This design was run with a modified .lib file in place of the original IHP SG13G2 PDK's. Gate delays, capacitances and power were changed (see the excerpt below), so these are not the results of the original IHP SG13G2. The PDK's .lef, .gds and wire RC files are unchanged.

==> src/rtl/const_mem_writer_if.sv <==
// Store-request handshake between the ID/EX stage (master) and the constant memory writer (slave).
interface const_mem_writer_if;
  logic         req_valid;
  logic         req_ready;
  logic [31:0]  req_addr;
  logic [127:0] req_data;
  logic [3:0]   req_mask;

  modport master (output req_valid, req_addr, req_data, req_mask, input req_ready);
  modport slave  (input req_valid, req_addr, req_data, req_mask, output req_ready);
endinterface

==> src/rtl/const_mem_writer.sv <==
// Turns 4-lane constant store requests into one 32-bit constant memory write per cycle.
// Define CONST_WR_RANGE_CHECK_EN to suppress out-of-range lanes and raise a sticky err flag.
module const_mem_writer #(
  parameter int DEPTH = 1024,
  parameter int AW    = 10
) (
  input  logic                 clk,
  input  logic                 rst_n,
  const_mem_writer_if.slave    req,
  output logic                 mem_we,
  output logic [AW-1:0]        mem_waddr,
  output logic [31:0]          mem_wdata,
  output logic                 busy,
  output logic                 done,
  output logic                 err,
  input  logic                 err_clr
);

  typedef enum logic [1:0] {IDLE, WRITE, DONE} state_t;

  state_t       state;
  logic [31:0]  addr_q;
  logic [127:0] data_q;
  logic [3:0]   pend;

  logic [3:0]   src_mask;
  logic [31:0]  src_addr;
  logic [127:0] src_data;
  logic [1:0]   lane;
  logic [31:0]  lane_addr;
  logic [31:0]  lane_data;
  logic         lane_ok;
  logic         emit;

  assign req.req_ready = (state == IDLE);
  assign busy          = (state != IDLE);
  assign done          = (state == DONE);

  // The first lane is launched straight from the request so mem_we rises the cycle after accept.
  always_comb begin
    src_mask = pend;
    src_addr = addr_q;
    src_data = data_q;
    if (state == IDLE) begin
      src_mask = req.req_mask;
      src_addr = req.req_addr;
      src_data = req.req_data;
    end
    lane = 2'd3;
    for (int i = 3; i >= 0; i--) begin
      if (src_mask[i]) lane = 2'(i);
    end
    lane_addr = src_addr + {30'd0, lane};
    lane_data = src_data[32*lane +: 32];
    emit      = ((state == IDLE) && req.req_valid && (req.req_mask != 4'd0)) ||
                ((state == WRITE) && (pend != 4'd0));
  end

`ifdef CONST_WR_RANGE_CHECK_EN
  logic oor_q;

  assign lane_ok = (lane_addr < 32'(DEPTH));

  // A suppressed lane raises err one cycle after its slot; clearing wins over setting.
  always_ff @(posedge clk or negedge rst_n) begin
    if (!rst_n) begin
      oor_q <= 1'b0;
      err   <= 1'b0;
    end else begin
      oor_q <= emit && !lane_ok;
      if (err_clr)
        err <= 1'b0;
      else if (oor_q)
        err <= 1'b1;
    end
  end
`else
  logic          unused_err_clr;
  logic [31-AW:0] unused_addr_hi;

  assign lane_ok        = 1'b1;
  assign err            = 1'b0;
  assign unused_err_clr = err_clr;
  assign unused_addr_hi = lane_addr[31:AW];
`endif

  always_ff @(posedge clk or negedge rst_n) begin
    if (!rst_n) begin
      state     <= IDLE;
      addr_q    <= 32'd0;
      data_q    <= 128'd0;
      pend      <= 4'd0;
      mem_we    <= 1'b0;
      mem_waddr <= '0;
      mem_wdata <= 32'd0;
    end else begin
      mem_we <= emit && lane_ok;
      if (emit) begin
        mem_waddr <= lane_addr[AW-1:0];
        mem_wdata <= lane_data;
        pend      <= src_mask & ~(4'b0001 << lane);
      end
      case (state)
        IDLE: begin
          if (req.req_valid) begin
            addr_q <= req.req_addr;
            data_q <= req.req_data;
            state  <= (req.req_mask != 4'd0) ? WRITE : DONE;
          end
        end
        WRITE: begin
          if (pend == 4'd0) state <= DONE;
        end
        DONE:    state <= IDLE;
        default: state <= IDLE;
      endcase
    end
  end

endmodule

==> src/flat_wrapper.sv <==
// flat-port wrapper written by rule: the top's interface ports become plain ports
module const_mem_writer_flat 
#(
  parameter int DEPTH = 1024,
  parameter int AW    = 10
)
  (clk, rst_n, mem_we, mem_waddr, mem_wdata, busy, done, err, err_clr, req_req_valid, req_req_addr, req_req_data, req_req_mask, req_req_ready);
  const_mem_writer_if req_i ();
  input  logic clk;
  input  logic rst_n;
  output logic mem_we;
  output logic [AW-1:0] mem_waddr;
  output logic [31:0] mem_wdata;
  output logic busy;
  output logic done;
  output logic err;
  input  logic err_clr;
  input wire logic [$bits(req_i.req_valid)-1:0] req_req_valid;
  input wire logic [$bits(req_i.req_addr)-1:0] req_req_addr;
  input wire logic [$bits(req_i.req_data)-1:0] req_req_data;
  input wire logic [$bits(req_i.req_mask)-1:0] req_req_mask;
  output wire logic [$bits(req_i.req_ready)-1:0] req_req_ready;
  assign req_i.req_valid = req_req_valid;
  assign req_i.req_addr = req_req_addr;
  assign req_i.req_data = req_req_data;
  assign req_i.req_mask = req_req_mask;
  assign req_req_ready = req_i.req_ready;
  const_mem_writer #(.DEPTH(DEPTH), .AW(AW)) u_core (.clk(clk), .rst_n(rst_n), .req(req_i), .mem_we(mem_we), .mem_waddr(mem_waddr), .mem_wdata(mem_wdata), .busy(busy), .done(done), .err(err), .err_clr(err_clr));
endmodule
==> config.mk <==
export PLATFORM = ihp-sg13g2
export DESIGN_NAME = const_mem_writer_flat
export DESIGN_NICKNAME = d
export VERILOG_FILES = /design/src/rtl/const_mem_writer_if.sv /design/src/rtl/const_mem_writer.sv /design/src/flat_wrapper.sv
export SDC_FILE = /design/constraint.sdc
export NUM_CORES = 1
export LEC_CHECK = 0
export ABC_AREA = 1
export ABC_CLOCK_PERIOD_IN_PS = 2800
export BUFFER_PORTS_ARGS = -buffer_cell sg13g2_buf_2
export CORE_ASPECT_RATIO = 1.25
export CORE_UTILIZATION = 60
export CTS_CLUSTER_DIAMETER = 40
export DETAILED_ROUTE_END_ITERATION = 16
export GPL_TIMING_DRIVEN = 0
export HOLD_SLACK_MARGIN = 0.12
export LIB_FILES = /design/modified/sg13g2_stdcell_typ_1p20V_25C.lib
export PLACE_DENSITY = 0.88
export SKIP_CTS_REPAIR_TIMING = 1
export SLEW_MARGIN = 10
export SYNTH_ARGS = -nofsm -noshare
export SYNTH_HDL_FRONTEND = slang
export SYNTH_SLANG_ARGS = --single-unit
export TNS_END_PERCENT = 20
==> constraint.sdc <==
create_clock -name clk -period 2.8 [get_ports clk]
set_input_delay 0.7 -clock clk [delete_from_list [all_inputs] [get_ports clk]]
set_output_delay 0.7 -clock clk [all_outputs]
set_load 0.02 [all_outputs]
==> ihp-sg13g2_excerpts/config.mk <==
# From ihp-sg13g2/config.mk (excerpt)
# A value set with ?= is a default, which the design's own settings replace.
export DONT_USE_CELLS += \
sg13g2_lgcp_1 \
sg13g2_sighold \
sg13g2_slgcp_1 \
sg13g2_dfrbp_2
export IO_PLACER_V ?= Metal2
export IO_PLACER_H ?= Metal3
export CORE_MARGIN ?= 17.5
export PLACE_DENSITY ?= 0.65
export MIN_ROUTING_LAYER    ?= Metal2
export MAX_ROUTING_LAYER    ?= Metal5
==> ihp-sg13g2_excerpts/tech.lef <==
# From ihp-sg13g2/lef/sg13g2_tech.lef (excerpt)
LAYER Metal2
  TYPE ROUTING ;
  DIRECTION VERTICAL ;
  PITCH 0.48 ;
  WIDTH 0.20 ;
END Metal2
LAYER Metal3
  TYPE ROUTING ;
  DIRECTION HORIZONTAL ;
  PITCH 0.42 ;
  WIDTH 0.20 ;
END Metal3
LAYER Metal4
  TYPE ROUTING ;
  DIRECTION VERTICAL ;
  PITCH 0.48 ;
  WIDTH 0.20 ;
END Metal4
LAYER Metal5
  TYPE ROUTING ;
  DIRECTION HORIZONTAL ;
  PITCH 0.42 ;
  WIDTH 0.20 ;
END Metal5
# From ihp-sg13g2/lef/sg13g2_stdcell.lef (excerpt)
SITE CoreSite
  CLASS CORE ;
  SIZE 0.48 BY 3.78 ;
END CoreSite
==> ihp-sg13g2_excerpts/setRC.tcl <==
# From ihp-sg13g2/setRC.tcl (excerpt)
# Resistance in kohm and capacitance in pF, per um of wire. Final timing uses extracted values instead.
set_layer_rc -layer Metal2 -resistance 2.53519E-03 -capacitance 1.69121E-04
set_layer_rc -layer Metal3 -resistance 1.54329E-03 -capacitance 1.82832E-04
set_layer_rc -layer Metal4 -resistance 6.31424E-04 -capacitance 1.66454E-04
set_layer_rc -layer Metal5 -resistance 6.84051E-04 -capacitance 8.57431E-05
set_wire_rc -signal -resistance 2.07259E-03 -capacitance 1.73072E-04
set_wire_rc -clock -resistance 2.48603E-03 -capacitance 1.44812E-04
==> ihp-sg13g2_excerpts/modified/cells.lib <==
/* modified .lib: these are not the original PDK's values */
/* Excerpt of the modified library that the flow read. Cells: for some kinds of gate, the type with
   the most instances after synthesis (run 1). It also covers part of the worst setup path after
   layout (run 1). Some of that path's arcs have their delay table, with only the index points near
   the path's slews and loads. Further tables are examples, with their first few index points only.
   Other cells, attributes and tables are omitted. */
/* /design/modified/sg13g2_stdcell_typ_1p20V_25C.lib (modified) */
library (sg13g2_stdcell_typ_1p20V_25C) {
  delay_model : table_lookup;
  capacitive_load_unit (1,pf);
  leakage_power_unit : "1pW";
  time_unit : "1ns";
  voltage_unit : "1V";
  input_threshold_pct_fall : 50;
  input_threshold_pct_rise : 50;
  nom_voltage : 1.2;
  output_threshold_pct_fall : 50;
  output_threshold_pct_rise : 50;
  slew_lower_threshold_pct_fall : 20;
  slew_lower_threshold_pct_rise : 20;
  slew_upper_threshold_pct_fall : 80;
  slew_upper_threshold_pct_rise : 80;
  power_lut_template (POWER_7x7ds1) {
    variable_1 : input_transition_time;
    variable_2 : total_output_net_capacitance;
  }
  lu_table_template (TIMING_DELAY_7x7ds1) {
    variable_1 : input_net_transition;
    variable_2 : total_output_net_capacitance;
  }
  power_lut_template (passive_POWER_7x1ds1) {
    variable_1 : input_transition_time;
  }
  cell (sg13g2_a21oi_1) {
    area : 9.072;
    cell_leakage_power : 160.268;
    pin (Y) {
      direction : "output";
      function : "!((A1*A2)+B1)";
      max_capacitance : 0.3;
      timing () {
        related_pin : "A1";
        timing_sense : negative_unate;
        timing_type : combinational;
        cell_rise (TIMING_DELAY_7x7ds1) {
          index_1 ("0.0186, 0.0966");
          index_2 ("0.001, 0.0234");
          values ( \
            "0.0436265, 0.166194", \
            "0.0675625, 0.196381" \
          );
        }
      }
      internal_power () {
        related_pin : "B1";
        rise_power (POWER_7x7ds1) {
          index_1 ("0.0186, 0.0966, 0.174");
          index_2 ("0.001, 0.0234, 0.039");
          values ( \
            "0.00280007, 0.00335874, 0.00330721", \
            "0.00272585, 0.00304801, 0.00310798", \
            "0.00291813, 0.00295243, 0.00302673" \
          );
        }
      }
    }
    pin (A1) {
      direction : "input";
      capacitance : 0.00304406;
      rise_capacitance : 0.00301578;
      fall_capacitance : 0.00307234;
    }
    pin (A2) {
      direction : "input";
      capacitance : 0.00307998;
      rise_capacitance : 0.00312678;
      fall_capacitance : 0.00303319;
    }
    pin (B1) {
      direction : "input";
      capacitance : 0.00290707;
      rise_capacitance : 0.00297829;
      fall_capacitance : 0.00283587;
    }
  }
  cell (sg13g2_buf_1) {
    area : 7.2576;
    cell_leakage_power : 144.515;
    pin (X) {
      direction : "output";
      function : "A";
      max_capacitance : 0.3;
      timing () {
        related_pin : "A";
        timing_sense : positive_unate;
        timing_type : combinational;
        cell_rise (TIMING_DELAY_7x7ds1) {
          index_1 ("0.0186, 0.0966, 0.174, 0.3294");
          index_2 ("0.001, 0.0234, 0.039");
          values ( \
            "0.0467188, 0.108396, 0.149358", \
            "0.0779958, 0.140274, 0.181302", \
            "0.0975607, 0.160532, 0.201482", \
            "0.124934, 0.190542, 0.231415" \
          );
        }
      }
    }
    pin (A) {
      direction : "input";
      capacitance : 0.00215022;
      rise_capacitance : 0.00217809;
      fall_capacitance : 0.00212235;
    }
  }
  cell (sg13g2_buf_2) {
    area : 9.072;
    pin (X) {
      direction : "output";
      function : "A";
      max_capacitance : 0.6;
      timing () {
        related_pin : "A";
        timing_sense : positive_unate;
        timing_type : combinational;
        cell_rise (TIMING_DELAY_7x7ds1) {
          index_1 ("0.0966, 0.174, 0.3294");
          index_2 ("0.001, 0.0468");
          values ( \
            "0.0878979, 0.15484", \
            "0.110669, 0.179003", \
            "0.143624, 0.215934" \
          );
        }
        cell_fall (TIMING_DELAY_7x7ds1) {
          index_1 ("0.0186, 0.0966, 0.174");
          index_2 ("0.001, 0.0468, 0.078, 0.1296");
          values ( \
            "0.0573848, 0.115214, 0.148244, 0.202274", \
            "0.091489, 0.15054, 0.18365, 0.237647", \
            "0.113911, 0.174753, 0.208006, 0.261994" \
          );
        }
      }
    }
    pin (A) {
      direction : "input";
      capacitance : 0.0024883;
      rise_capacitance : 0.00252985;
      fall_capacitance : 0.00244674;
    }
  }
  cell (sg13g2_dfrbpq_1) {
    area : 48.9888;
    cell_leakage_power : 694.302;
    pin (Q) {
      direction : "output";
      function : "IQ";
      max_capacitance : 0.3;
      timing () {
        related_pin : "CLK";
        timing_sense : non_unate;
        timing_type : rising_edge;
        cell_rise (TIMING_DELAY_7x7ds1) {
          index_1 ("0.0186, 0.0966");
          index_2 ("0.001, 0.0234, 0.039");
          values ( \
            "0.159438, 0.225987, 0.270169", \
            "0.197761, 0.264896, 0.309197" \
          );
        }
      }
    }
    pin (CLK) {
      direction : "input";
      capacitance : 0.00254811;
      rise_capacitance : 0.0027318;
      fall_capacitance : 0.00233379;
      internal_power () {
        rise_power (passive_POWER_7x1ds1) {
          index_1 ("0.0186, 0.0966");
          values ( \
            "0.0150236, 0.0144983" \
          );
        }
      }
    }
    pin (D) {
      direction : "input";
      capacitance : 0.00130605;
      rise_capacitance : 0.00129677;
      fall_capacitance : 0.00131534;
    }
    pin (RESET_B) {
      direction : "input";
      capacitance : 0.00467973;
      rise_capacitance : 0.00468886;
      fall_capacitance : 0.00467211;
    }
    ff (IQ,IQN) {
      clear : "RESET_B'";
      clocked_on : "CLK";
      next_state : "D";
    }
  }
  cell (sg13g2_inv_1) {
    area : 5.4432;
    cell_leakage_power : 66.7834;
    pin (Y) {
      direction : "output";
      function : "!(A)";
      max_capacitance : 0.3;
      timing () {
        related_pin : "A";
        timing_sense : negative_unate;
        timing_type : combinational;
        cell_rise (TIMING_DELAY_7x7ds1) {
          index_1 ("0.0186, 0.0966");
          index_2 ("0.001, 0.0234");
          values ( \
            "0.0271454, 0.112064", \
            "0.0525801, 0.16814" \
          );
        }
      }
    }
    pin (A) {
      direction : "input";
      capacitance : 0.00349829;
      rise_capacitance : 0.00356142;
      fall_capacitance : 0.00343517;
    }
  }
  cell (sg13g2_mux2_1) {
    area : 18.144;
    cell_leakage_power : 502.532;
    pin (X) {
      direction : "output";
      function : "(!S*A0)+(S*A1)";
      max_capacitance : 0.3;
      timing () {
        related_pin : "A0";
        timing_sense : positive_unate;
        timing_type : combinational;
        cell_rise (TIMING_DELAY_7x7ds1) {
          index_1 ("0.0186, 0.0966");
          index_2 ("0.001, 0.0234");
          values ( \
            "0.0847611, 0.160528", \
            "0.122863, 0.198986" \
          );
        }
      }
    }
    pin (A0) {
      direction : "input";
      capacitance : 0.00255811;
      rise_capacitance : 0.00259717;
      fall_capacitance : 0.00251903;
    }
    pin (A1) {
      direction : "input";
      capacitance : 0.00265384;
      rise_capacitance : 0.00269275;
      fall_capacitance : 0.00261493;
    }
    pin (S) {
      direction : "input";
      capacitance : 0.00464629;
      rise_capacitance : 0.00468886;
      fall_capacitance : 0.00460371;
    }
  }
  cell (sg13g2_nand2_1) {
    area : 7.2576;
    cell_leakage_power : 162.491;
    pin (Y) {
      direction : "output";
      function : "!(A*B)";
      max_capacitance : 0.3;
      timing () {
        related_pin : "A";
        timing_sense : negative_unate;
        timing_type : combinational;
        cell_rise (TIMING_DELAY_7x7ds1) {
          index_1 ("0.0186, 0.0966");
          index_2 ("0.001, 0.0234, 0.039");
          values ( \
            "0.027716, 0.10597, 0.158717", \
            "0.0533208, 0.158006, 0.212635" \
          );
        }
      }
    }
    pin (A) {
      direction : "input";
      capacitance : 0.0034054;
      rise_capacitance : 0.00345462;
      fall_capacitance : 0.00335618;
    }
    pin (B) {
      direction : "input";
      capacitance : 0.00351418;
      rise_capacitance : 0.00365332;
      fall_capacitance : 0.00337504;
    }
  }
  cell (sg13g2_nor2_1) {
    area : 7.2576;
    cell_leakage_power : 171.652;
    pin (Y) {
      direction : "output";
      function : "!(A+B)";
      max_capacitance : 0.3;
      internal_power () {
        related_pin : "B";
        rise_power (POWER_7x7ds1) {
          index_1 ("0.0186, 0.0966, 0.174");
          index_2 ("0.001, 0.0234");
          values ( \
            "0.0021685, 0.0025741", \
            "0.00208752, 0.0023282", \
            "0.00223711, 0.00230673" \
          );
        }
      }
    }
    pin (A) {
      direction : "input";
      capacitance : 0.00276702;
      rise_capacitance : 0.00274108;
      fall_capacitance : 0.00279295;
    }
    pin (B) {
      direction : "input";
      capacitance : 0.00265634;
      rise_capacitance : 0.00272342;
      fall_capacitance : 0.00258926;
    }
  }
  cell (sg13g2_nor2_2) {
    area : 10.8864;
    pin (Y) {
      direction : "output";
      function : "!(A+B)";
      max_capacitance : 0.3;
      timing () {
        related_pin : "A";
        timing_sense : negative_unate;
        timing_type : combinational;
        cell_fall (TIMING_DELAY_7x7ds1) {
          index_1 ("0.0186, 0.0966, 0.174");
          index_2 ("0.001, 0.0234");
          values ( \
            "0.0215168, 0.0462434", \
            "0.0444898, 0.0836891", \
            "0.0574109, 0.109007" \
          );
        }
      }
    }
    pin (A) {
      direction : "input";
      capacitance : 0.00528102;
      rise_capacitance : 0.00523942;
      fall_capacitance : 0.00532263;
    }
    pin (B) {
      direction : "input";
      capacitance : 0.00509993;
      rise_capacitance : 0.00523352;
      fall_capacitance : 0.00496633;
    }
  }
  cell (sg13g2_o21ai_1) {
    area : 9.072;
    cell_leakage_power : 167.165;
    pin (Y) {
      direction : "output";
      function : "!((A1+A2)*B1)";
      max_capacitance : 0.3;
      timing () {
        related_pin : "A1";
        timing_sense : negative_unate;
        timing_type : combinational;
        cell_rise (TIMING_DELAY_7x7ds1) {
          index_1 ("0.0186, 0.0966, 0.174");
          index_2 ("0.001, 0.0234");
          values ( \
            "0.0601573, 0.201264", \
            "0.0858135, 0.230429", \
            "0.102496, 0.255389" \
          );
        }
      }
    }
    pin (A1) {
      direction : "input";
      capacitance : 0.00360756;
      rise_capacitance : 0.00370667;
      fall_capacitance : 0.00350844;
    }
    pin (A2) {
      direction : "input";
      capacitance : 0.00357444;
      rise_capacitance : 0.00377447;
      fall_capacitance : 0.00337442;
    }
    pin (B1) {
      direction : "input";
      capacitance : 0.0034343;
      rise_capacitance : 0.00353059;
      fall_capacitance : 0.00333801;
    }
  }
  cell (sg13g2_tielo) {
    area : 7.2576;
    cell_leakage_power : 108.176;
    pin (L_LO) {
      direction : "output";
      function : "0";
    }
  }
  cell (sg13g2_xnor2_1) {
    area : 14.5152;
    cell_leakage_power : 218.139;
    pin (Y) {
      direction : "output";
      function : "!(A^B)";
      max_capacitance : 0.3;
      timing () {
        related_pin : "A";
        timing_sense : non_unate;
        timing_type : combinational;
        cell_rise (TIMING_DELAY_7x7ds1) {
          index_1 ("0.0186, 0.0966, 0.174");
          index_2 ("0.001, 0.0234");
          values ( \
            "0.0609236, 0.208785", \
            "0.0917703, 0.244813", \
            "0.110933, 0.275931" \
          );
        }
      }
    }
    pin (A) {
      direction : "input";
      capacitance : 0.00775807;
      rise_capacitance : 0.00780387;
      fall_capacitance : 0.00771227;
    }
    pin (B) {
      direction : "input";
      capacitance : 0.00702187;
      rise_capacitance : 0.00705126;
      fall_capacitance : 0.00699247;
    }
  }
}
The following results are with the modified .lib, not the original.
# --- Cells and area after synthesis (run 1), for the excerpt's cell types ---
synth_cells_by_type:
  columns: ["cell", "count", "area_um2"]
  rows:
  - ["a21oi_1", 351, 3184.3]
  - ["inv_1", 283, 1540.4]
  - ["nor2_1", 280, 2032.1]
  - ["dfrbpq_1", 186, 9111.9]
  - ["buf_1", 84, 609.6]
  - ["o21ai_1", 67, 607.8]
  - ["nand2_1", 44, 319.3]
  - ["nor2_2", 5, 54.4]
  - ["mux2_1", 4, 72.6]
  - ["xnor2_1", 4, 58.1]
  - ["buf_2", 3, 27.2]
  - ["tielo", 1, 7.3]
  - ["other types (13)", 65, 696.7]
  - ["total", 1377, 18321.8]

# --- Slew, load and delay along the final worst setup path (run 1) ---
# Loads are pin plus wire capacitance. Wire resistance can move a delay away from a plain table lookup.
layout_launch:
  path_kind: "register to output"
  launch_clock_arrival_ns: 0.3381
layout_arcs:
  columns: ["cell", "pins", "edges", "input_wire_delay_ns", "in_slew_ns", "fanout", "load_pF", "cell_delay_ns"]
  rows:
  - ["dfrbpq_1", "CLK->Q", "rise->rise", 0.0000, 0.0270, 1, 0.0105, 0.1916]
  - ["buf_8", "A->X", "rise->rise", 0.0001, 0.0528, 6, 0.0291, 0.0784]
  - ["nor2_2", "A->Y", "rise->fall", 0.0003, 0.0269, 2, 0.0148, 0.0400]
  - ["buf_8", "A->X", "fall->fall", 0.0002, 0.0307, 3, 0.0175, 0.0701]
  - ["buf_2", "A->X", "fall->fall", 0.0002, 0.0210, 8, 0.0515, 0.1209]
  - ["buf_2", "A->X", "fall->fall", 0.0003, 0.0824, 3, 0.0202, 0.1097]
  - ["buf_2", "A->X", "fall->fall", 0.0002, 0.0414, 8, 0.0433, 0.1205]
  - ["inv_1", "A->Y", "fall->rise", 0.0003, 0.0742, 3, 0.0153, 0.1130]
  - ["buf_2", "A->X", "rise->rise", 0.0003, 0.1023, 8, 0.0460, 0.1543]
  - ["buf_1", "A->X", "rise->rise", 0.0005, 0.0962, 3, 0.0137, 0.1131]
  - ["buf_1", "A->X", "rise->rise", 0.0002, 0.0614, 8, 0.0375, 0.1624]
  - ["buf_1", "A->X", "rise->rise", 0.0012, 0.1488, 3, 0.0271, 0.1632]
  - ["buf_2", "A->X", "rise->rise", 0.0011, 0.1101, 1, 0.0234, 0.1246]
layout_capture:
  t_arrival_ns: 1.9051
  required_ns: 2.1000
  setup_slack_ns: 0.1949

The following results are with the modified .lib, not the original.
==> results of run 1 <==
worst max-delay path, stage by stage (launching register included):
cell      delay, ps
dfrbpq_1        190
buf_8            80
nor2_2           40
buf_8            70
buf_2           120
buf_2           110
buf_2           120
inv_1           110
buf_2           150
buf_1           110
buf_1           160
buf_1           160
buf_2           120
Yosys cell counts:
cell type,count
nor3_1,38
inv_1,283
nand2_2,2
tielo,1
nor2_1,280
buf_1,84
nand2b_1,1
dfrbpq_1,186
nor2_2,5
nor4_2,1
a21oi_2,1
nand3_1,2
nor4_1,4
a21oi_1,351
o21ai_1,67
buf_2,3
a21o_1,1
nor2b_2,1
buf_4,1
nand2_1,44
nor2b_1,7
nor3_2,3
buf_8,3
mux2_1,4
xnor2_1,4
per-layer routing:
metal   part of all wire [%]  up-vias
Metal1                     -     5184
Metal2                    48     5079
Metal3                    41      736
Metal4                    10        4
Metal5                 0.041        -
registers in the layout (all words and copies together) (netlist names):
signal and cells:
u_core.data_q 128, u_core.mem_wdata 32, u_core.addr_q 10, u_core.mem_waddr 10, u_core.pend 3, u_core.state 2
u_core.mem_we 1
worst min path at each step:
stage                             start  cells after the start             endpoint
floorplan                u_core.pend[3]                      2       u_core.pend[3]
global placement    u_core.mem_waddr[1]                      2  u_core.mem_waddr[1]
detailed placement  u_core.mem_waddr[7]                      2  u_core.mem_waddr[7]
CTS                 u_core.mem_waddr[7]                      2  u_core.mem_waddr[7]
global route        u_core.mem_waddr[7]                      2  u_core.mem_waddr[7]
finish              u_core.mem_waddr[7]                      2  u_core.mem_waddr[7]
layout make-up:
type / count / area, um2 / area share [%]
flip-flops and latches: 186 / 9112 / 40.55
multi-input cells: 816 / 6940 / 30.88
repair buffers: 309 / 2593 / 11.54
clock buffers: 55 / 1559 / 6.935
inverters: 283 / 1540 / 6.855
plain buffers: 91 / 722.1 / 3.213
tie cells: 1 / 7.258 / 0.03229
through the flow:
step           utilization, %  cells  instance area (um2)  power [mW]
6_report                74.73   1741                22470       15.55
5_1_grt                 74.73   1741                22470       16.24
4_1_cts                 74.68   1740                22460       15.44
3_5_place_dp            69.50   1685                20900       12.64
3_3_place_gp            66.65   1567                20050       12.07
2_1_floorplan               -   1377                18320       10.65
cells in the final DEF, fill, tap and decap left out:
master,netlist,final
a21oi_1,351,351
inv_1,283,283
nor2_1,280,280
buf_2,3,202
buf_1,84,200
dfrbpq_1,186,186
o21ai_1,67,67
nand2_1,44,44
nor3_1,38,38
buf_8,3,36
buf_16,0,16
nor2b_1,7,7
nor2_2,5,5
nor4_1,4,4
mux2_1,4,4
xnor2_1,4,4
nor3_2,3,3
nand2_2,2,2
nand3_1,2,2
buf_4,1,1
a21oi_2,1,1
nor4_2,1,1
a21o_1,1,1
nand2b_1,1,1
nor2b_2,1,1
tielo,1,1
power by group through the flow:
| stage | sequential [mW] | clock (mW) | combinational [mW] |
|---|---|---|---|
| final | 7.62 | 2.76 | 5.17 |
| after global routing | 7.68 | 2.86 | 5.71 |
| after CTS | 7.61 | 2.74 | 5.08 |
| after detailed placement | 7.64 | 0 | 5.00 |
| after global placement | 7.62 | 0 | 4.45 |
| after floorplan | 7.74 | 0 | 2.91 |
logic make-up (layout without fill, tap and decap cells):
family | count (synthesis) | count (layout) | share of synthesized area, %
AO/OA/AOI/OAI | 420 | 420 | 20.85
AND/OR/NAND/NOR | 388 | 388 | 16.32
other | 1 | 1 | 0.03961
flip-flops | 186 | 186 | 49.73
XOR/XNOR | 4 | 4 | 0.3169
multiplexers | 4 | 4 | 0.3961
buffers and inverters | 374 | 738 | 12.35
==> impl_metrics.yaml, run 1 <==
detailed_routing:
  drt-initial-drc-count: 990
  dr_total_vias: 11000
  via_per_inst: 6.320
  firstDrtPassIters: 5
  routed_wirelength_um: 49230
  metal2_length_um: 23630
  drc: 0
  dr_wl_metal4_um: 5160
  post_drt_wl_per_cell_um: 28.28
  antenna_left: 0
  wl_metal3_um: 20420
worst_setup_path:
  cp.required_ps: 2100
  critPathLaunch: "u_core.state[0]"
  r2r-end: "u_core.mem_wdata[5]"
  crit_type: "flop to output pin"
  crit_end: "busy"
  arrival_ps: 1910
  setup.worst_path.start_class: "flop"
  rrSetupSlack_ps: 360
  endpoint_kind: "output pin"
  path_max_fanout: 8
  timing.rr.start: "u_core.state[0]"
  reg2reg_depth: 20
die:
  chipWidth_um: 191.3
  die_h_um: 230.4
  initial_core_util_pct: 60.92
  ios: 215
  rows: 51
  tapCellCount: 0
  die-area_um2: 44070
  coreArea_um2: 30070
power_and_ir_drop:
  switching_share_pct: 29.23
  p_comb_share_pct: 33.3
  intPower_mw: 11.00
  seq_power_share_pct: 49.0
  ir_drop_mv: 10.36
  p_leak_nw: 1052
  p_clk_share_pct: 17.8
  p_sw_mw: 4.546
  power_density_nw_per_um2: 692.0
synthesis:
  syn_area_um2: 18320
  synth.area.top_cells: "dfrbpq_1, a21oi_1, nor2_1"
  yosysWarnings: 1
  syn_area_per_cell_um2: 13.31
  synth-seq-area-share_pct: 49.73
  synth_fp_nets: 1545
  yosysTopAreaCell: "dfrbpq_1"
  synth_top_area_share_pct: 49.73
  synth.distinct_cells: 25
  ys_ff_latch: 186
  netlist_instances: 1377
timing:
  final.setup_skew_ps: 4.249
  slew-limit-headroom_pct: 88.04
  max_freq_mhz: 383.9
  fin_crit_sh_pct: 93.04
  rsz0062_at_grt: "false"
  final_hold_viol_count: 0
  drv_fanout: 1
  setup_tns_ps: 0
  drv_slew: 0
  final-setup-viol-count: 0
  whs_ps: 296.0
  worst_pin_slew_ps: 300.0
  period_minus_slack_ps: 2605
  fin_ws_ps: 194.9
layout:
  n_antenna_cell: 0
  syn_to_final_growth_pct: 22.66
  fill_cells: 1328
  fin_nets: 1905
  drive_gt1_share_pct: 15.39
place:
  place.gp.congestion: 0.5300
  numPortBuffers: 190
  dp_hpwl_um: 38860
  pre_cts_ws_ps: 182.2
clocking:
  clk_pin_slew_ps: 30
  htree_levels: 5
  cts_made_buffers: 49
  cts-root-buf: "buf_8"
  clkLatencyLatePin_ps: 340
  clock_sinks: 186
  cts_tree: "built"
  clock_path_buffers: 3
global_routing:
  overflow: 0
  antenna_found_initial: 0
  metal3_usage_pct: 21.18
  grt_pass1_wl_um: 73610
  use_metal2_pct: 38.97
  grt.metal4_usage_pct: 1.540
  grt-busiest-layer: "Metal2"
  grt_pass1_vias: 10360
  track_usage_pct: 14.87
  grt_max_degree: 17
outcome:
  status: "complete, but fails checks"
  violations: "max-fanout violations"
min_path:
  min_path_type: "flop to flop"
job:
  max_cap_violations: 0
No activity file was read; power rests on OpenSTA's default activity.
==> run 2: changes to the inputs <==
--- a/config.mk
+++ b/config.mk
@@ -15,7 +15,7 @@
 export GPL_TIMING_DRIVEN = 0
 export HOLD_SLACK_MARGIN = 0.12
 export LIB_FILES = /design/modified/sg13g2_stdcell_typ_1p20V_25C.lib
-export PLACE_DENSITY = 0.88
+export PLACE_DENSITY = 0.87
 export SKIP_CTS_REPAIR_TIMING = 1
 export SLEW_MARGIN = 10
 export SYNTH_ARGS = -nofsm -noshare
The following results are with the modified .lib, not the original.
==> impl_metrics.yaml, run 2 (synthesized netlist as in run 1, its figures left out) <==
place:
  numPortBuffers: 190
  place.gp.congestion: 0.5291
  dp_hpwl_um: 38370
  pre_cts_ws_ps: 161.0
die:
  die-area_um2: 44070
  coreArea_um2: 30070
  rows: 51
  initial_core_util_pct: 60.92
  chipWidth_um: 191.3
  ios: 215
  die_h_um: 230.4
  tapCellCount: 0
timing:
  final_hold_viol_count: 0
  drv_fanout: 1
  period_minus_slack_ps: 2607
  setup_tns_ps: 0
  final.setup_skew_ps: 9.858
  drv_slew: 0
  worst_pin_slew_ps: 278.0
  max_freq_mhz: 383.5
  fin_ws_ps: 192.5
  fin_crit_sh_pct: 93.12
  rsz0062_at_grt: "false"
  whs_ps: 298.9
  final-setup-viol-count: 0
  slew-limit-headroom_pct: 88.91
global_routing:
  grt_pass1_vias: 10310
  grt_max_degree: 17
  overflow: 0
  antenna_found_initial: 0
  track_usage_pct: 14.83
  grt_pass1_wl_um: 73450
layout:
  final_util_pct: 74.76
  drive_gt1_share_pct: 15.44
  final-seq-area_um2: 9112
  n_antenna_cell: 0
  syn_to_final_growth_pct: 22.71
  final_cell_mix: "a21oi_1, inv_1, nor2_1, buf_2, buf_1"
  top_regs: "u_core.data_q x128, u_core.mem_wdata x32"
  fin_nets: 1906
  top_register: "u_core.data_q"
  largest_reg_flops: 128
  final_common_cell: "a21oi_1"
  fill_cells: 1352
  multi_input_area_um2: 6940
min_path:
  min_path_type: "flop to flop"
  min_from: "u_core.mem_waddr[5]"
  min_path_cells: 2
  min_to: "u_core.mem_waddr[5]"
worst_setup_path:
  arrival_ps: 1910
  max_stage_delay_ps: 190
  cp.buffers_inverters: 11
  cp.required_ps: 2100
  cp_top_family: "buffers and inverters"
  path_max_fanout: 8
  reg2reg_depth: 20
  r2r-end: "u_core.mem_wdata[26]"
  crit_type: "flop to output pin"
  cp_slowest_cell: "dfrbpq_1"
  cpMostUsedCell: "buf_2"
  endpoint_kind: "output pin"
  timing.rr.start: "u_core.state[0]"
  rrSetupSlack_ps: 360
  setup.worst_path.start_class: "flop"
  crit_chain: "buf_8 > nor2_2 > buf_8 > buf_2 > buf_2 > buf_2 > inv_2 > buf_1 > buf_1 > buf_2 > buf_1 > buf_2"
clocking:
  cts-root-buf: "buf_8"
  htree_levels: 5
  clock_sinks: 186
  clk_pin_slew_ps: 30
  cts_tree: "built"
  clkLatencyLatePin_ps: 350
  cts_made_buffers: 49
  clock_path_buffers: 3
detailed_routing:
  via_per_inst: 6.238
  firstDrtPassIters: 5
  dr_total_vias: 10870
  antenna_left: 0
  drt-initial-drc-count: 1145
  post_drt_wl_per_cell_um: 28.14
  drc: 0
  routed_wirelength_um: 49020
job:
  max_cap_violations: 0
outcome:
  violations: "max-fanout violations"
  status: "complete, but fails checks"
power_and_ir_drop:
  total_power_mw: 15.56
  power_density_nw_per_um2: 691.9
  ir_drop_mv: 7.794
  p_leak_nw: 1038
-- run 2: cell count changes in the layout (fill, tap and decap cells not counted) --
cell,change
inv_1,-1
inv_2,+1
buf_1,+1
-- run 2: metal layers --
metal   global-route usage, %  wire (um)  part of all wire (%)
Metal5                      0        124                  0.25
Metal4                 0.9790       4771                   9.7
Metal3                  21.31      20350                    42
Metal2                  39.13      23780                    49
-- run 2: worst register-to-register path, delay by kind of cell (launching register included) --
family,cells,stage delay (ps)
AO/OA/AOI/OAI,2,180
AND/OR/NAND/NOR,8,620
buffers and inverters,10,1340
flip-flops,1,180
-- run 2: through the flow --
stage               area [um2]  instances
finish                   22480       1742
global route             22480       1742
CTS                      22470       1741
detailed placement       20910       1686
global placement         20050       1567
floorplan                18320       1377
-- run 2: area by class of cell --
cell class	instances	share of cell area, %
multi-input combinational	816	30.87
clock buffer	55	6.932
buffer	91	3.212
tie	1	0.03228
sequential	186	40.53
timing repair buffer	310	11.56
inverter	283	6.860
-- run 2: power breakdown --
group | internal (mW) | switching [mW]
combinational | 1.79 | 3.38
clock | 1.94 | 0.827
sequential | 7.27 | 0.347
-- run 2: worst max-delay path by stage --
stage	startpoint	end	slack, ps	cells past startpoint
floorplan	req_req_mask[2]	u_core.mem_waddr[9]	980	13
global placement	rst_n	u_core.data_q[78]	-190	1
detailed placement	req_req_mask[2]	u_core.mem_wdata[26]	160	18
CTS	u_core.state[0]	busy	-50	12
global route	u_core.state[0]	busy	70	12
finish	u_core.state[0]	busy	190	12
==> run 3: changes to the inputs <==
--- a/config.mk
+++ b/config.mk
@@ -16,6 +16,7 @@
 export HOLD_SLACK_MARGIN = 0.12
 export LIB_FILES = /design/modified/sg13g2_stdcell_typ_1p20V_25C.lib
 export PLACE_DENSITY = 0.87
+export REMOVE_ABC_BUFFERS = 1
 export SKIP_CTS_REPAIR_TIMING = 1
 export SLEW_MARGIN = 10
 export SYNTH_ARGS = -nofsm -noshare
The following results are with the modified .lib, not the original.
==> impl_metrics.yaml, run 3 (synthesized netlist as in run 1, its figures left out) <==
place:
  placed_cells_incl_taps: 1652
  placed_cell_area_um2: 20600
  dp_hpwl_um: 33390
  place.gp.congestion: 0.5280
  numPortBuffers: 190
timing:
  final-setup-viol-count: 0
  max_freq_mhz: 381.7
  rsz0062_at_grt: "false"
  whs_ps: 299.2
  worst_pin_slew_ps: 298.8
  final.setup_skew_ps: 9.878
  fin_crit_sh_pct: 93.57
  drv_fanout: 1
  final_hold_viol_count: 0
  period_minus_slack_ps: 2620
  slew-limit-headroom_pct: 88.08
  setup_tns_ps: 0
  drv_slew: 0
layout:
  fill_cells: 1400
  top_register: "u_core.data_q"
  drive_gt1_share_pct: 15.59
  top_regs: "u_core.data_q x128, u_core.mem_wdata x32"
  final-seq-area_um2: 9112
  multi_input_area_um2: 6944
  n_antenna_cell: 0
  final_cell_mix: "a21oi_1, inv_1, nor2_1, buf_2, dfrbpq_1"
  syn_to_final_growth_pct: 20.99
  largest_reg_flops: 128
  final_common_cell: "a21oi_1"
  fin_nets: 1870
  final_cells: 1706
  final_cell_area_um2: 22170
clocking:
  cts_tree: "built"
  clkLatencyLatePin_ps: 340
  htree_levels: 5
  cts_made_buffers: 49
  clk_pin_slew_ps: 30
  cts-root-buf: "buf_8"
  clock_sinks: 186
  clock_path_buffers: 3
detailed_routing:
  routed_wirelength_um: 44350
  dr_total_vias: 10280
  antenna_left: 0
  drc: 0
  drt-initial-drc-count: 778
  via_per_inst: 6.025
  firstDrtPassIters: 5
  post_drt_wl_per_cell_um: 25.99
job:
  max_cap_violations: 0
die:
  rows: 51
  die_h_um: 230.4
  coreArea_um2: 30070
  chipWidth_um: 191.3
  ios: 215
  initial_core_util_pct: 60.92
  die-area_um2: 44070
  tapCellCount: 0
global_routing:
  grt_pass1_vias: 9807
  antenna_found_initial: 0
  grt_pass1_wl_um: 67730
  track_usage_pct: 13.48
  overflow: 0
  grt_max_degree: 17
worst_setup_path:
  cp_top_family: "buffers and inverters"
  cpMostUsedCell: "buf_1"
  r2r-end: "u_core.mem_wdata[4]"
  setup.worst_path.start_class: "flop"
  cp_slowest_cell: "dfrbpq_1"
  cp.buffers_inverters: 8
  endpoint_kind: "flop"
  crit_type: "flop to flop"
  reg2reg_depth: 18
  critPathLaunch: "u_core.state[0]"
  cp.depth: 18
  rrSetupSlack_ps: 180
  crit_chain: "nor2_2 > buf_1 > buf_1 > nor2_1 > nor2_1 > nor2_2 > buf_1 > buf_1 > buf_2 > nor2_1 > buf_1 > buf_1 > buf_1 > nand2_1 > a21oi_1 > nor2_1 > nor3_1 > a21oi_1"
  max_stage_delay_ps: 230
  path_max_fanout: 8
  cp.required_ps: 3010
  timing.rr.start: "u_core.state[0]"
  arrival_ps: 2830
  crit_end: "u_core.mem_wdata[4]"
outcome:
  violations: "max-fanout violations"
  status: "complete, but fails checks"
power_and_ir_drop:
  total_power_mw: 15.16
  ir_drop_mv: 7.152
  power_density_nw_per_um2: 683.8
  p_leak_nw: 1056
min_path:
  min_path_type: "flop to flop"
-- run 3: cell types whose count changed in the layout (fill, tap and decap cells not counted), sizes merged --
cell	before	now
buf	456	420
-- run 3: report_power, final --
part,internal (mW),switching [mW]
clock network,1.94,0.806
registers,7.27,0.350
logic,1.66,3.12
-- run 3: per-layer routing --
metal	share of wire, %	vias to the layer above	routed length [um]	GRT usage [%]
Metal1	-	5125	-	-
Metal2	49	4683	21870	34.75
Metal3	43	468	18900	20.07
Metal4	8.1	2	3577	0.8260
Metal5	0.0068	-	3	0
-- run 3: area by class of cell --
class / instances / area share (%)
tie: 1 / 0.03274
inverter: 283 / 6.949
clock buffer: 55 / 7.031
sequential: 186 / 41.10
timing repair buffer: 365 / 13.56
multi-input combinational: 816 / 31.32
-- run 3: through the flow --
step                      setup slack [ps]  util (%)
after floorplan                      -5357         -
after global placement               -9965     64.25
after detailed placement            -21.26     68.50
after CTS                           -55.49     73.68
after global routing                 6.253     73.71
final                                180.1     73.71
-- run 3: worst min path at each step --
stage | from | endpoint | depth (start not counted)
6_report | u_core.mem_waddr[6] | u_core.mem_waddr[6] | 2
5_1_grt | u_core.mem_wdata[10] | u_core.mem_wdata[10] | 2
4_1_cts | u_core.pend[3] | u_core.pend[3] | 2
3_5_place_dp | u_core.pend[3] | u_core.pend[3] | 2
3_3_place_gp | u_core.mem_waddr[6] | u_core.mem_waddr[6] | 2
2_1_floorplan | u_core.pend[3] | u_core.pend[3] | 2
-- run 3: worst min-delay path: cells and delay by family, from the launching register on --
family / cells / cell delay, ps
AO/OA/AOI/OAI: 1 / 30
AND/OR/NAND/NOR: 1 / 60
flip-flops: 1 / 180
